**src/rtl/pipe_stage_reg.sv**
```systemverilog
// Pipeline register between stages with a valid/ready handshake, an optional
// two-entry skid buffer, bubble-insert flush and a saturating stall counter.
module pipe_stage_reg #(
    parameter int DATA_W = 116,
    parameter int CTRL_W = 7,
    parameter int SKID   = 1,
    parameter int CNT_W  = 16
) (
    input  logic              clk,
    input  logic              reset,
    input  logic              flush_i,
    input  logic              in_valid_i,
    output logic              in_ready_o,
    input  logic [DATA_W-1:0] in_data_i,
    input  logic [CTRL_W-1:0] in_ctrl_i,
    output logic              out_valid_o,
    input  logic              out_ready_i,
    output logic [DATA_W-1:0] out_data_o,
    output logic [CTRL_W-1:0] out_ctrl_o,
    output logic [CNT_W-1:0]  stall_cnt_o
);

    logic              mValid_q, mValid_d;
    logic [DATA_W-1:0] mData_q, mData_d;
    logic [CTRL_W-1:0] mCtrl_q, mCtrl_d;
    logic              sValid_q, sValid_d;
    logic [DATA_W-1:0] sData_q, sData_d;
    logic [CTRL_W-1:0] sCtrl_q, sCtrl_d;
    logic [CNT_W-1:0]  stallCnt_q, stallCnt_d;

    logic inReady;
    logic inFire;
    logic outFire;
    logic stallEvent;

    // With the skid buffer, ready comes only from registered state so that
    // back-pressure never forms a combinational path from out_ready.
    always_comb begin
        if (SKID != 0) begin
            inReady = ~sValid_q & ~flush_i;
        end else begin
            inReady = (~mValid_q | out_ready_i) & ~flush_i;
        end
    end

    assign inFire     = in_valid_i & inReady;
    assign outFire    = mValid_q & out_ready_i;
    assign stallEvent = mValid_q & ~out_ready_i;

    // Every path that empties a register also zeroes its control bits, so a
    // bubble can never carry live control downstream.
    always_comb begin
        mValid_d = mValid_q;
        mData_d  = mData_q;
        mCtrl_d  = mCtrl_q;
        sValid_d = sValid_q;
        sData_d  = sData_q;
        sCtrl_d  = sCtrl_q;
        if (flush_i) begin
            mValid_d = 1'b0;
            mCtrl_d  = '0;
            sValid_d = 1'b0;
            sCtrl_d  = '0;
        end else if (SKID != 0) begin
            if (!mValid_q || outFire) begin
                if (sValid_q) begin
                    mValid_d = 1'b1;
                    mData_d  = sData_q;
                    mCtrl_d  = sCtrl_q;
                    if (inFire) begin
                        sData_d = in_data_i;
                        sCtrl_d = in_ctrl_i;
                    end else begin
                        sValid_d = 1'b0;
                        sCtrl_d  = '0;
                    end
                end else if (inFire) begin
                    mValid_d = 1'b1;
                    mData_d  = in_data_i;
                    mCtrl_d  = in_ctrl_i;
                end else begin
                    mValid_d = 1'b0;
                    mCtrl_d  = '0;
                end
            end else if (inFire) begin
                sValid_d = 1'b1;
                sData_d  = in_data_i;
                sCtrl_d  = in_ctrl_i;
            end
        end else begin
            if (inFire) begin
                mValid_d = 1'b1;
                mData_d  = in_data_i;
                mCtrl_d  = in_ctrl_i;
            end else if (outFire) begin
                mValid_d = 1'b0;
                mCtrl_d  = '0;
            end
        end
    end

    always_comb begin
        stallCnt_d = stallCnt_q;
        if (stallEvent && (stallCnt_q != {CNT_W{1'b1}})) begin
            stallCnt_d = stallCnt_q + 1'b1;
        end
    end

    always_ff @(posedge clk) begin
        if (reset) begin
            mValid_q   <= 1'b0;
            mData_q    <= '0;
            mCtrl_q    <= '0;
            sValid_q   <= 1'b0;
            sData_q    <= '0;
            sCtrl_q    <= '0;
            stallCnt_q <= '0;
        end else begin
            mValid_q   <= mValid_d;
            mData_q    <= mData_d;
            mCtrl_q    <= mCtrl_d;
            sValid_q   <= sValid_d;
            sData_q    <= sData_d;
            sCtrl_q    <= sCtrl_d;
            stallCnt_q <= stallCnt_d;
        end
    end

    assign in_ready_o  = inReady;
    assign out_valid_o = mValid_q;
    assign out_data_o  = mData_q;
    assign out_ctrl_o  = mCtrl_q;
    assign stall_cnt_o = stallCnt_q;

endmodule
```
**config.mk**
```make
export PLATFORM = asap7
export DESIGN_NAME = pipe_stage_reg
export DESIGN_NICKNAME = d
export VERILOG_FILES = /design/src/rtl/pipe_stage_reg.sv
export SDC_FILE = /design/constraint.sdc
export NUM_CORES = 1
export LEC_CHECK = 0
export BUFFER_PORTS_ARGS = -buffer_cell BUFx4_ASAP7_75t_R
export CORE_UTILIZATION = 25
export CORNER = TC
export DETAILED_ROUTE_END_ITERATION = 10
export PLACE_DENSITY_LB_ADDON = 0.1
export SYNTH_ARGS = -nofsm -noshare
export SYNTH_HDL_FRONTEND = slang
export SYNTH_SLANG_ARGS = --single-unit
```
**constraint.sdc**
```tcl
# times in ps, capacitances in fF
create_clock -name clk -period 259 [get_ports clk]
set_input_delay 25.9 -clock clk [delete_from_list [all_inputs] [get_ports clk]]
set_output_delay 25.9 -clock clk [all_outputs]
set_load 0.5 [all_outputs]
```
==> summary.md, run 1 <==
| Metric | Value |
|---|---|
| DRT antenna net count | `0` |
| DRC viols | `0` |
| Worst-Margin Slew | `approximately 120 ps` |
| Synth Area per Inst | `0.142 sq um` |
| Hold depth | `5` |
| WL/cell | `2.46 um` |
| Die W | `28.3 um` |
| Syn Inst Count | `1,218` |
| Via count of the first global-routing pass | `12,857` |
| Gpl congestion | `0.524` |
| Worst setup EP type | `register` |
| Clock skew | `7.47 ps` |
| Final hold violations | `0` |
| Reg-to-Reg Start | `out_valid_o$_SDFFE_PP0P_` |
| Hold slack | `4.17 ps` |
| Most frequent cells in the layout | `269 x BUFx4, 263 x DFFHQNx1, 259 x BUFx2, 246 x OA211x2, 237 x NAND2x1` |
| Reg clk slew, reported paths | `a little under 20 ps` |
| Core area | `~690 sq um` |
| Maximum VDD drop | `around 5400 uV` |
| DP Wirelength | `3190 um` |
| Critical Path Fanout Max | `26` |
| Worst slew margin | `0.611` |
| Hold Crit Start | `in_data_i[53]` |
| Hold Path Class | `in2reg` |
| Pwr Density | `between 10,000 and 15,000 nW/um^2` |
| Site Rows | `97` |
| Final worst setup slack | `-1.10 ps` |
| CTS Sinks | `264` |
| Final WL | `4920 um` |
| Synth cell types | `27` |
| Share of layout cells above drive strength 1 | `0.529` |
| Final nets | `between 1,500 and 2,000` |
| Layout Utilization | `0.348` |
| Synth warn | `1` |
| FMAX | `between 3000 and 4000 MHz` |
| CP required | `332 ps` |
| Total overflow reported by the global router | `0` |
| CTS tree | `built` |
| Period utilization | `1.00` |
| Fillcell total | `3,253` |
| Slowest CP cell | `DFFHQNx1` |
| RSZ-0062 raised after global routing | `yes` |
| Leakage Power | `239 nW` |
| Max Cap Viol | `0` |
| Leading cell type in the layout, fill and taps excluded | `BUFx4` |
| Mapped Nets | `roughly 1,300` |
| Tot Pwr | `2.67 mW` |
| Area growth from synthesis to layout | `38.5%` |
| Max-slew violations | `0` |
| Violated checks | `negative setup slack` |
| Worst-Skew Late Latency | `85 ps` |
| WS Path Type | `reg2reg` |
| I/O Buffers | `268` |
| CTS Buf Count | `17` |
| CP Launch Type | `register` |
| Root Buffer Master | `BUFx8` |
| DIE HEIGHT | `around 28 um` |
| DR vias/cell | `~6.7` |
| Die Area | `between 800 and 900 sq um` |
| Vias | `13,480` |
| Clock Tree Buf Depth | `3` |
| First-pass DRT Iterations | `4` |
| Crit path DAT | `333 ps` |
| Setup violations, final | `4` |
| First-pass GRT wire length | `7140 um` |
| Hold Path End | `out_data_o[53]$_SDFFE_PP0P_` |
| Status | `complete, but fails checks` |
| I/O pins | `~270` |
| Final Critical Period | `260 ps` |
| 1st-iter DRT viols | `249` |
| Gr usage total | `0.0691` |
| Post-synthesis cell area | `173 sq um` |
| TNS Setup | `-2.71 ps` |
| Yosys reg bits | `264` |
| Place WS | `about 2.1 ps` |
| H-tree depth | `1` |
| Worst Reg2Reg Path Length in Cells | `6` |
| Worst R2R End | `sData_q[9]$_SDFFE_PP0P_` |
| Flop2flop setup slack | `-1 ps` |
| Pin count of the biggest net entering global routing | `46` |
| Register area share after synthesis | `0.445` |
| CP peak stage delay | `about 53 ps` |
| Initial core utilization | `0.252` |
| Worst path cell trace | `OR2x2 -> OR4x1 -> BUFx6f -> BUFx10 -> NAND2x1 -> OA211x2` |
| ANT cells | `0` |
cells by family after synthesis:
family,after synthesis,synth area share
flops,264,0.445
compound gates,395,0.308
buf+inv,264,0.0946
simple gates,295,0.152
timing repair:
action | in CTS | in global routing
setup buffers | 3 | 2
hold buffers | 255 | 0
pin swaps | 1 | 4
endpoints found under the hold margin | 248 | 0
gates cloned | 0 | 15
endpoints found under the setup margin | 38 | 195
gates resized for setup | 22 | 49
flip-flops by register name, indices dropped and copies added (netlist names):
| name | flops |
|---|---|
| out_data_o | 116 |
| sData_q | 116 |
| stall_cnt_o | 16 |
| out_ctrl_o | 7 |
| sCtrl_q | 7 |
| out_valid_o | 1 |
| sValid_q | 1 |
stage by stage:
step,std cells,instance area [sq um]
3_5_place_dp,1700,207
6_report,2003,239
5_1_grt,2003,239
2_1_floorplan,1218,174
3_3_place_gp,1700,207
4_1_cts,1986,235
cell type report:
cell class / count / area, sq um / area share
Clock buffer: 26 / 6.71 / 0.0280
Clock inverter: 2 / 0.146 / 0.000609
Inverter: 151 / 6.63 / 0.0277
Multi-Input combinational cell: 690 / 79.7 / 0.333
Sequential cell: 264 / 77.0 / 0.322
Tap cell: 243 / 7.09 / 0.0296
Timing Repair Buffer: 627 / 62.2 / 0.260
power breakdown:
| part | internal, mW | switching (mW) |
|---|---|---|
| logic | 0.232 | 0.152 |
| clock network | 0.545 | 0.447 |
| registers | 1.26 | 0.0279 |
| total | 2.04 | 0.627 |
cells in the mapped netlist:
cell	number	area [sq um]
OR4x1	7	0.714
AND4x1	1	0.102
DFFHQNx1	264	77.0
AND2x2	10	0.875
OA211x2	246	28.7
OAI21x1	3	0.350
AO221x1	7	1.02
AO21x1	8	0.700
NOR2x1	4	0.350
NAND2x1	237	20.7
OR5x1	5	0.583
NOR3x1	3	0.481
AND5x1	2	0.233
INVx1	151	6.60
AND3x1	16	1.40
AOI221x1	1	0.204
AO31x2	3	0.700
OR3x1	5	0.437
OA21x2	8	0.816
BUFx4f	1	0.117
BUFx12f	1	0.262
BUFx6f	17	2.48
AOI211x1	117	20.5
OR2x2	5	0.437
BUFx3	3	0.262
AOI21x1	2	0.233
BUFx2	91	6.63
worst max-delay path: cells and delay by family (launching register included):
kind	cells	cell delay [ps]
simple gates	3	90
compound gates	1	27
flops	1	53
buf+inv	2	64
per-layer routing:
| layer | vias to the layer above | global-route usage | wire length [um] |
|---|---|---|---|
| M3 | 621 | 0.134 | 2260 |
| M4 | 164 | 0.0159 | 296 |
| M6 | 0 | 0 | 0 |
| M2 | 7394 | 0.172 | 2200 |
| M5 | 0 | 0.0147 | 166 |
| M1 | 5301 | - | - |
| M7 | - | 0 | 0 |
worst max path at each step:
stage                             startpoint                           to  cells after the start
global route        out_valid_o$_SDFFE_PP0P_  out_data_o[41]$_SDFFE_PP0P_                      6
global placement    out_valid_o$_SDFFE_PP0P_      sCtrl_q[6]$_SDFFE_PP0P_                      6
CTS                    sValid_q$_SDFFE_PP0P_                   in_ready_o                      4
finish              out_valid_o$_SDFFE_PP0P_      sData_q[9]$_SDFFE_PP0P_                      6
floorplan           out_valid_o$_SDFFE_PP0P_  out_data_o[39]$_SDFFE_PP0P_                      8
detailed placement  out_valid_o$_SDFFE_PP0P_     sData_q[60]$_SDFFE_PP0P_                      6
(Power assumes the default switching activity.)
==> run 2, diff against run 1 <==
==> constraint.sdc (replaced) <==
# times in ps, capacitances in fF
create_clock -name clk -period 270 [get_ports clk]
set_input_delay 27 -clock clk [delete_from_list [all_inputs] [get_ports clk]]
set_output_delay 27 -clock clk [all_outputs]
set_load 0.5 [all_outputs]
==> summary.md, run 2 (synthesis results as in run 1) <==
| Metric | Value |
|---|---|
| Status | `complete, but fails checks (unchanged)` |
| I/O Buffers | `268 (unchanged)` |
| Hold slack | `4.20 ps (was 4.17 ps)` |
| RSZ-0062 raised after global routing | `yes (unchanged)` |
| Final Instance Area | `240 sq um (was 239 sq um)` |
| CTS Sinks | `264 (unchanged)` |
| DRT antenna net count | `0 (unchanged)` |
| Area growth from synthesis to layout | `39.1% (was 38.5%)` |
| Max Cap Viol | `0 (unchanged)` |
| Final nets | `1,878 (was 1,879)` |
| Pwr Density | `10,600 nW/um^2 (was 11,100 nW/um^2)` |
| Leading cell type in the layout, fill and taps excluded | `BUFx4 (unchanged)` |
| Hold Path Class | `in2reg (unchanged)` |
| Tot Pwr | `2.56 mW (was 2.67 mW)` |
| Most frequent cells in the layout | `268 x BUFx4, 263 x DFFHQNx1, 256 x BUFx2, 246 x OA211x2, 235 x NAND2x1 (was 269 x BUFx4, 263 x DFFHQNx1, 259 x BUFx2, 246 x OA211x2, 237 x NAND2x1)` |
| H-tree depth | `1 (unchanged)` |
| Worst R2R End | `out_data_o[20]$_SDFFE_PP0P_ (was sData_q[9]$_SDFFE_PP0P_)` |
| First-pass DRT Iterations | `4 (unchanged)` |
| Gpl congestion | `0.530 (was 0.524)` |
| CTS tree | `built (unchanged)` |
| Final hold violations | `0 (unchanged)` |
| Hold depth | `5 (unchanged)` |
| Crit path DAT | `352 ps (was 333 ps)` |
| Seq. cell area | `77.0 sq um (unchanged)` |
| Area after DPL | `206 sq um (was 207 sq um)` |
| 1st-iter DRT viols | `237 (was 249)` |
| Worst-Margin Slew | `212 ps (was 124 ps)` |
| Final worst setup slack | `-17.7 ps (was -1.10 ps)` |
| Place WS | `1.98 ps (was 2.08 ps)` |
| Critical Path Start | `sValid_q$_SDFFE_PP0P_ (was out_valid_o$_SDFFE_PP0P_)` |
| Max-slew violations | `0 (unchanged)` |
| Initial core utilization | `0.252 (unchanged)` |
| Final Critical Period | `288 ps (was 260 ps)` |
| Root Buffer Master | `BUFx8 (unchanged)` |
| Cell count after placement | `1,688 (was 1,700)` |
| Clock skew | `8.39 ps (was 7.47 ps)` |
| Reg-to-Reg Start | `sValid_q$_SDFFE_PP0P_ (was out_valid_o$_SDFFE_PP0P_)` |
| Worst slew margin | `0.338 (was 0.611)` |
| Setup violations, final | `127 (was 4)` |
| Die Area | `801 sq um (unchanged)` |
| DRC viols | `0 (unchanged)` |
| Multi-input gate area | `79.9 sq um (was 79.7 sq um)` |
| Via count of the first global-routing pass | `13,013 (was 12,857)` |
| Fillcell total | `3,288 (was 3,253)` |
| I/O pins | `269 (unchanged)` |
| Share of layout cells above drive strength 1 | `0.531 (was 0.529)` |
| DR vias/cell | `6.88 (was 6.73)` |
| Final WL | `5160 um (was 4920 um)` |
| FMAX | `3480 MHz (was 3840 MHz)` |
| Gr usage total | `0.0733 (was 0.0691)` |
| Leakage Power | `243 nW (was 239 nW)` |
| CP Launch Type | `register (unchanged)` |
| Worst setup EP type | `register (unchanged)` |
| Layout Utilization | `0.350 (was 0.348)` |
| Maximum VDD drop | `3880 uV (was 5410 uV)` |
| Pin count of the biggest net entering global routing | `72 (was 46)` |
| Total overflow reported by the global router | `0 (unchanged)` |
| Worst Reg2Reg Path Length in Cells | `8 (was 6)` |
| Critical Path Fanout Max | `11 (was 26)` |
| ANT cells | `0 (unchanged)` |
| Vias | `13,790 (was 13,480)` |
| Worst-Skew Late Latency | `89 ps (was 85 ps)` |
| First-pass GRT wire length | `7460 um (was 7140 um)` |
| Clock Tree Buf Depth | `3 (unchanged)` |
| WS Path Type | `reg2reg (unchanged)` |
| Die W | `28.3 um (unchanged)` |
| Site Rows | `97 (unchanged)` |
| TNS Setup | `-884 ps (was -2.71 ps)` |
| CTS Buf Count | `18 (was 17)` |
| Core area | `687 sq um (unchanged)` |
| Violated checks | `negative setup slack (unchanged)` |
| CP required | `334 ps (was 332 ps)` |
| Flop2flop setup slack | `-18 ps (was -1 ps)` |
| Worst Setup EP | `out_data_o[20]$_SDFFE_PP0P_ (was sData_q[9]$_SDFFE_PP0P_)` |
| DIE HEIGHT | `28.3 um (unchanged)` |
| Final Non-Filler Cells | `2,004 (was 2,003)` |
| DP Wirelength | `3130 um (was 3190 um)` |
| WL/cell | `2.57 um (was 2.46 um)` |
| Period utilization | `1.07 (was 1.00)` |
| Reg clk slew, reported paths | `16 ps (was 19 ps)` |
## run 2: final cells by class
class,instances,share of cell area
Timing Repair Buffer,625,0.262
Clock buffer,26,0.0267
Sequential cell,264,0.320
Tap cell,243,0.0295
Inverter,151,0.0276
Multi-Input combinational cell,690,0.332
Clock inverter,5,0.00182
## run 2: repair_timing
item	in CTS	in global routing
hold buffers	248	5
gates cloned	12	10
endpoints found under the hold margin	244	5
setup buffers	8	2
setup endpoints to repair	45	212
pin swaps	3	2
gates resized for setup	56	47
## run 2: critical path, stage by stage (launching register included)
cell and delay, ps:
DFFHQNx3 65, BUFx6f 21, BUFx12f 16, BUFx6f 19
BUFx12f 18, BUFx16f 35, NAND2x1 10, OA211x2 37
AOI211x1 15
## run 2: worst min path at each step
| stage | startpoint | to | slack [ps] |
|---|---|---|---|
| CTS | in_data_i[10] | out_data_o[10]$_SDFFE_PP0P_ | 0.09 |
| floorplan | in_data_i[0] | sData_q[0]$_SDFFE_PP0P_ | 46 |
| global placement | out_data_o[43]$_SDFFE_PP0P_ | out_data_o[43]$_SDFFE_PP0P_ | 58 |
| detailed placement | out_data_o[65]$_SDFFE_PP0P_ | out_data_o[65]$_SDFFE_PP0P_ | 58 |
| global route | in_data_i[62] | out_data_o[62]$_SDFFE_PP0P_ | 0.2 |
| finish | in_data_i[53] | out_data_o[53]$_SDFFE_PP0P_ | 4 |
## run 2: where the power goes
| group | switching [mW] | total, mW | internal (mW) |
|---|---|---|---|
| Clock | 0.447 | 0.947 | 0.499 |
| Sequential | 0.0276 | 1.24 | 1.21 |
| Combinational | 0.148 | 0.374 | 0.226 |
## run 2: layer usage
layer  part of all wire  vias up  wire [um]  GRT usage
M7                    0        -          0          0
M6                    0        0          0          0
M5                0.028        0        146     0.0146
M4                0.068      163        353     0.0187
M3                 0.45      647       2330      0.141
M2                 0.45     7679       2320      0.183
M1                    -     5301          -          -
==> run 3, diff against run 2 <==
--- a/config.mk
+++ b/config.mk
@@ -10,6 +10,8 @@
 export CORNER = TC
 export DETAILED_ROUTE_END_ITERATION = 10
 export PLACE_DENSITY_LB_ADDON = 0.1
+export SETUP_SLACK_MARGIN = 10.0
+export SKIP_CTS_REPAIR_TIMING = 1
 export SYNTH_ARGS = -nofsm -noshare
 export SYNTH_HDL_FRONTEND = slang
 export SYNTH_SLANG_ARGS = --single-unit
==> summary.md, run 3 (synthesis results as in run 1) <==
| Metric | Value |
|---|---|
| TNS Setup | `-145 ps (was -884 ps)` |
| Clock Tree Buf Depth | `3 (unchanged)` |
| I/O pins | `269 (unchanged)` |
| WS Path Type | `reg2reg (unchanged)` |
| DR vias/cell | `6.67 (was 6.88)` |
| Core area | `687 sq um (unchanged)` |
| WL/cell | `2.43 um (was 2.57 um)` |
| CTS tree | `built (unchanged)` |
| Vias | `13,310 (was 13,790)` |
| Cell count after placement | `1,685 (was 1,688)` |
| Critical Path Start | `sValid_q$_SDFFE_PP0P_ (unchanged)` |
| Most frequent cells in the layout | `268 x BUFx4, 263 x DFFHQNx1, 251 x BUFx2, 246 x OA211x2, 235 x NAND2x1 (was 268 x BUFx4, 263 x DFFHQNx1, 256 x BUFx2, 246 x OA211x2, 235 x NAND2x1)` |
| Reg clk slew, reported paths | `16 ps (about the same)` |
| Total overflow reported by the global router | `0 (unchanged)` |
| Reg-to-Reg Start | `sValid_q$_SDFFE_PP0P_ (unchanged)` |
| Final Non-Filler Cells | `1,995 (was 2,004)` |
| Max Cap Viol | `0 (unchanged)` |
| Final Instance Area | `238 sq um (was 240 sq um)` |
| CP Launch Type | `register (unchanged)` |
| Hold Crit Start | `reset (was in_data_i[53])` |
| CTS Sinks | `264 (unchanged)` |
| Gpl congestion | `0.529 (was 0.530)` |
| CP required | `335 ps (was 334 ps)` |
| Root Buffer Master | `BUFx8 (unchanged)` |
| FMAX | `3640 MHz (was 3480 MHz)` |
| Leakage Power | `235 nW (was 243 nW)` |
| Final nets | `1,868 (was 1,878)` |
| Worst slew margin | `0.205 (was 0.338)` |
| Final hold violations | `1 (was 0)` |
| Max-slew violations | `0 (unchanged)` |
| Pin count of the biggest net entering global routing | `65 (was 72)` |
| Final Critical Period | `275 ps (was 288 ps)` |
| Area growth from synthesis to layout | `37.7% (was 39.1%)` |
| Worst-Skew Late Latency | `90 ps (was 89 ps)` |
| Worst Path Buf+Inv | `3 (was 5)` |
| Crit path DAT | `340 ps (was 352 ps)` |
| Violated checks | `negative hold slack, negative setup slack (was negative setup slack)` |
| ANT cells | `0 (unchanged)` |
| Worst path cell trace | `BUFx16f -> AND2x4 -> OR3x1 -> BUFx6f -> BUFx12f -> AOI211x1 (was BUFx6f -> BUFx12f -> BUFx6f -> BUFx12f -> BUFx16f -> NAND2x1 -> OA211x2 -> AOI211x1)` |
| Hold Path Class | `in2reg (unchanged)` |
| Final WL | `4860 um (was 5160 um)` |
| Hold slack | `-0.592 ps (was 4.20 ps)` |
| 1st-iter DRT viols | `257 (was 237)` |
| DP Wirelength | `3140 um (was 3130 um)` |
| Pwr Density | `11,000 nW/um^2 (was 10,600 nW/um^2)` |
| Share of layout cells above drive strength 1 | `0.527 (was 0.531)` |
| Clock skew | `9.99 ps (was 8.39 ps)` |
| Via count of the first global-routing pass | `11,531 (was 13,013)` |
| First-pass GRT wire length | `6750 um (was 7460 um)` |
| RSZ-0062 raised after global routing | `yes (unchanged)` |
| CP peak stage delay | `81 ps (was 65 ps)` |
| Worst-Margin Slew | `254 ps (was 212 ps)` |
| DRC viols | `0 (unchanged)` |
| Site Rows | `97 (unchanged)` |
| DRT antenna net count | `0 (unchanged)` |
| Flop2flop setup slack | `-5 ps (was -18 ps)` |
| DIE HEIGHT | `28.3 um (unchanged)` |
| Initial core utilization | `0.252 (unchanged)` |
| Period utilization | `1.02 (was 1.07)` |
| Worst setup EP type | `register (unchanged)` |
| I/O Buffers | `268 (unchanged)` |
| Die Area | `801 sq um (unchanged)` |
| Final worst setup slack | `-4.75 ps (was -17.7 ps)` |
| Leading cell type in the layout, fill and taps excluded | `BUFx4 (unchanged)` |
| Crit-path leading delay family | `buffers and inverters (unchanged)` |
| First-pass DRT Iterations | `4 (unchanged)` |
| Setup violations, final | `84 (was 127)` |
| Status | `complete, but fails checks (unchanged)` |
| CTS Buf Count | `18 (unchanged)` |
| Die W | `28.3 um (unchanged)` |
| Slowest CP cell | `DFFHQNx3 (unchanged)` |
| Critical Path Fanout Max | `21 (was 11)` |
| Maximum VDD drop | `3960 uV (was 3880 uV)` |
| Gr usage total | `0.0662 (was 0.0733)` |
| H-tree depth | `1 (unchanged)` |
| Area after DPL | `205 sq um (was 206 sq um)` |
run 3: cell types whose count changed in the layout (fill, tap and decap cells not counted), sizes merged:
cell,delta
CKINVDC,+2
BUF,-9
INV,-2
run 3: layout make-up:
| type | count | area (sq um) |
|---|---|---|
| sequential | 264 | 77.0 |
| timing repair buffer | 615 | 59.6 |
| multi-input combinational | 690 | 79.8 |
| inverter | 151 | 6.66 |
| clock buffer | 27 | 6.91 |
| clock inverter | 5 | 1.01 |
| tap | 243 | 7.09 |
| fill | 3249 | 449 |
run 3: through the flow:
stage               setup slack [ps]   util  power [mW]
floorplan                      -1.48      -        1.41
global placement               -10.6  0.299        1.57
detailed placement             -10.3  0.299        1.57
CTS                            -30.5  0.310        2.56
global route                   -15.2  0.346        2.68
finish                         -4.75  0.346        2.61
run 3: worst paths after layout:
path / to / depth (start not counted)
setup reg to reg: out_data_o[22]$_SDFFE_PP0P_ / 6
hold reg to reg: stall_cnt_o[15]$_SDFFE_PP0P_ / 1
setup / recovery: out_data_o[22]$_SDFFE_PP0P_ / 6
hold / removal: out_data_o[110]$_SDFFE_PP0P_ / 3
run 3: tightest hold or removal path: cells and delay by family:
family | cells | cell delay [ps]
compound gates | 1 | 17
buf+inv | 2 | 52
run 3: routing by layer:
layer	GRT usage	up-vias	wire length, um
M1	-	5282	-
M2	0.163	7278	2180
M3	0.124	577	2190
M4	0.0202	173	308
M5	0.0168	0	170
M6	0	0	0
M7	0	-	0
run 3: power breakdown:
group          switching [mW]  internal, mW
sequential             0.0283          1.21
clock                   0.464         0.543
combinational           0.143         0.218
total                   0.635          1.97
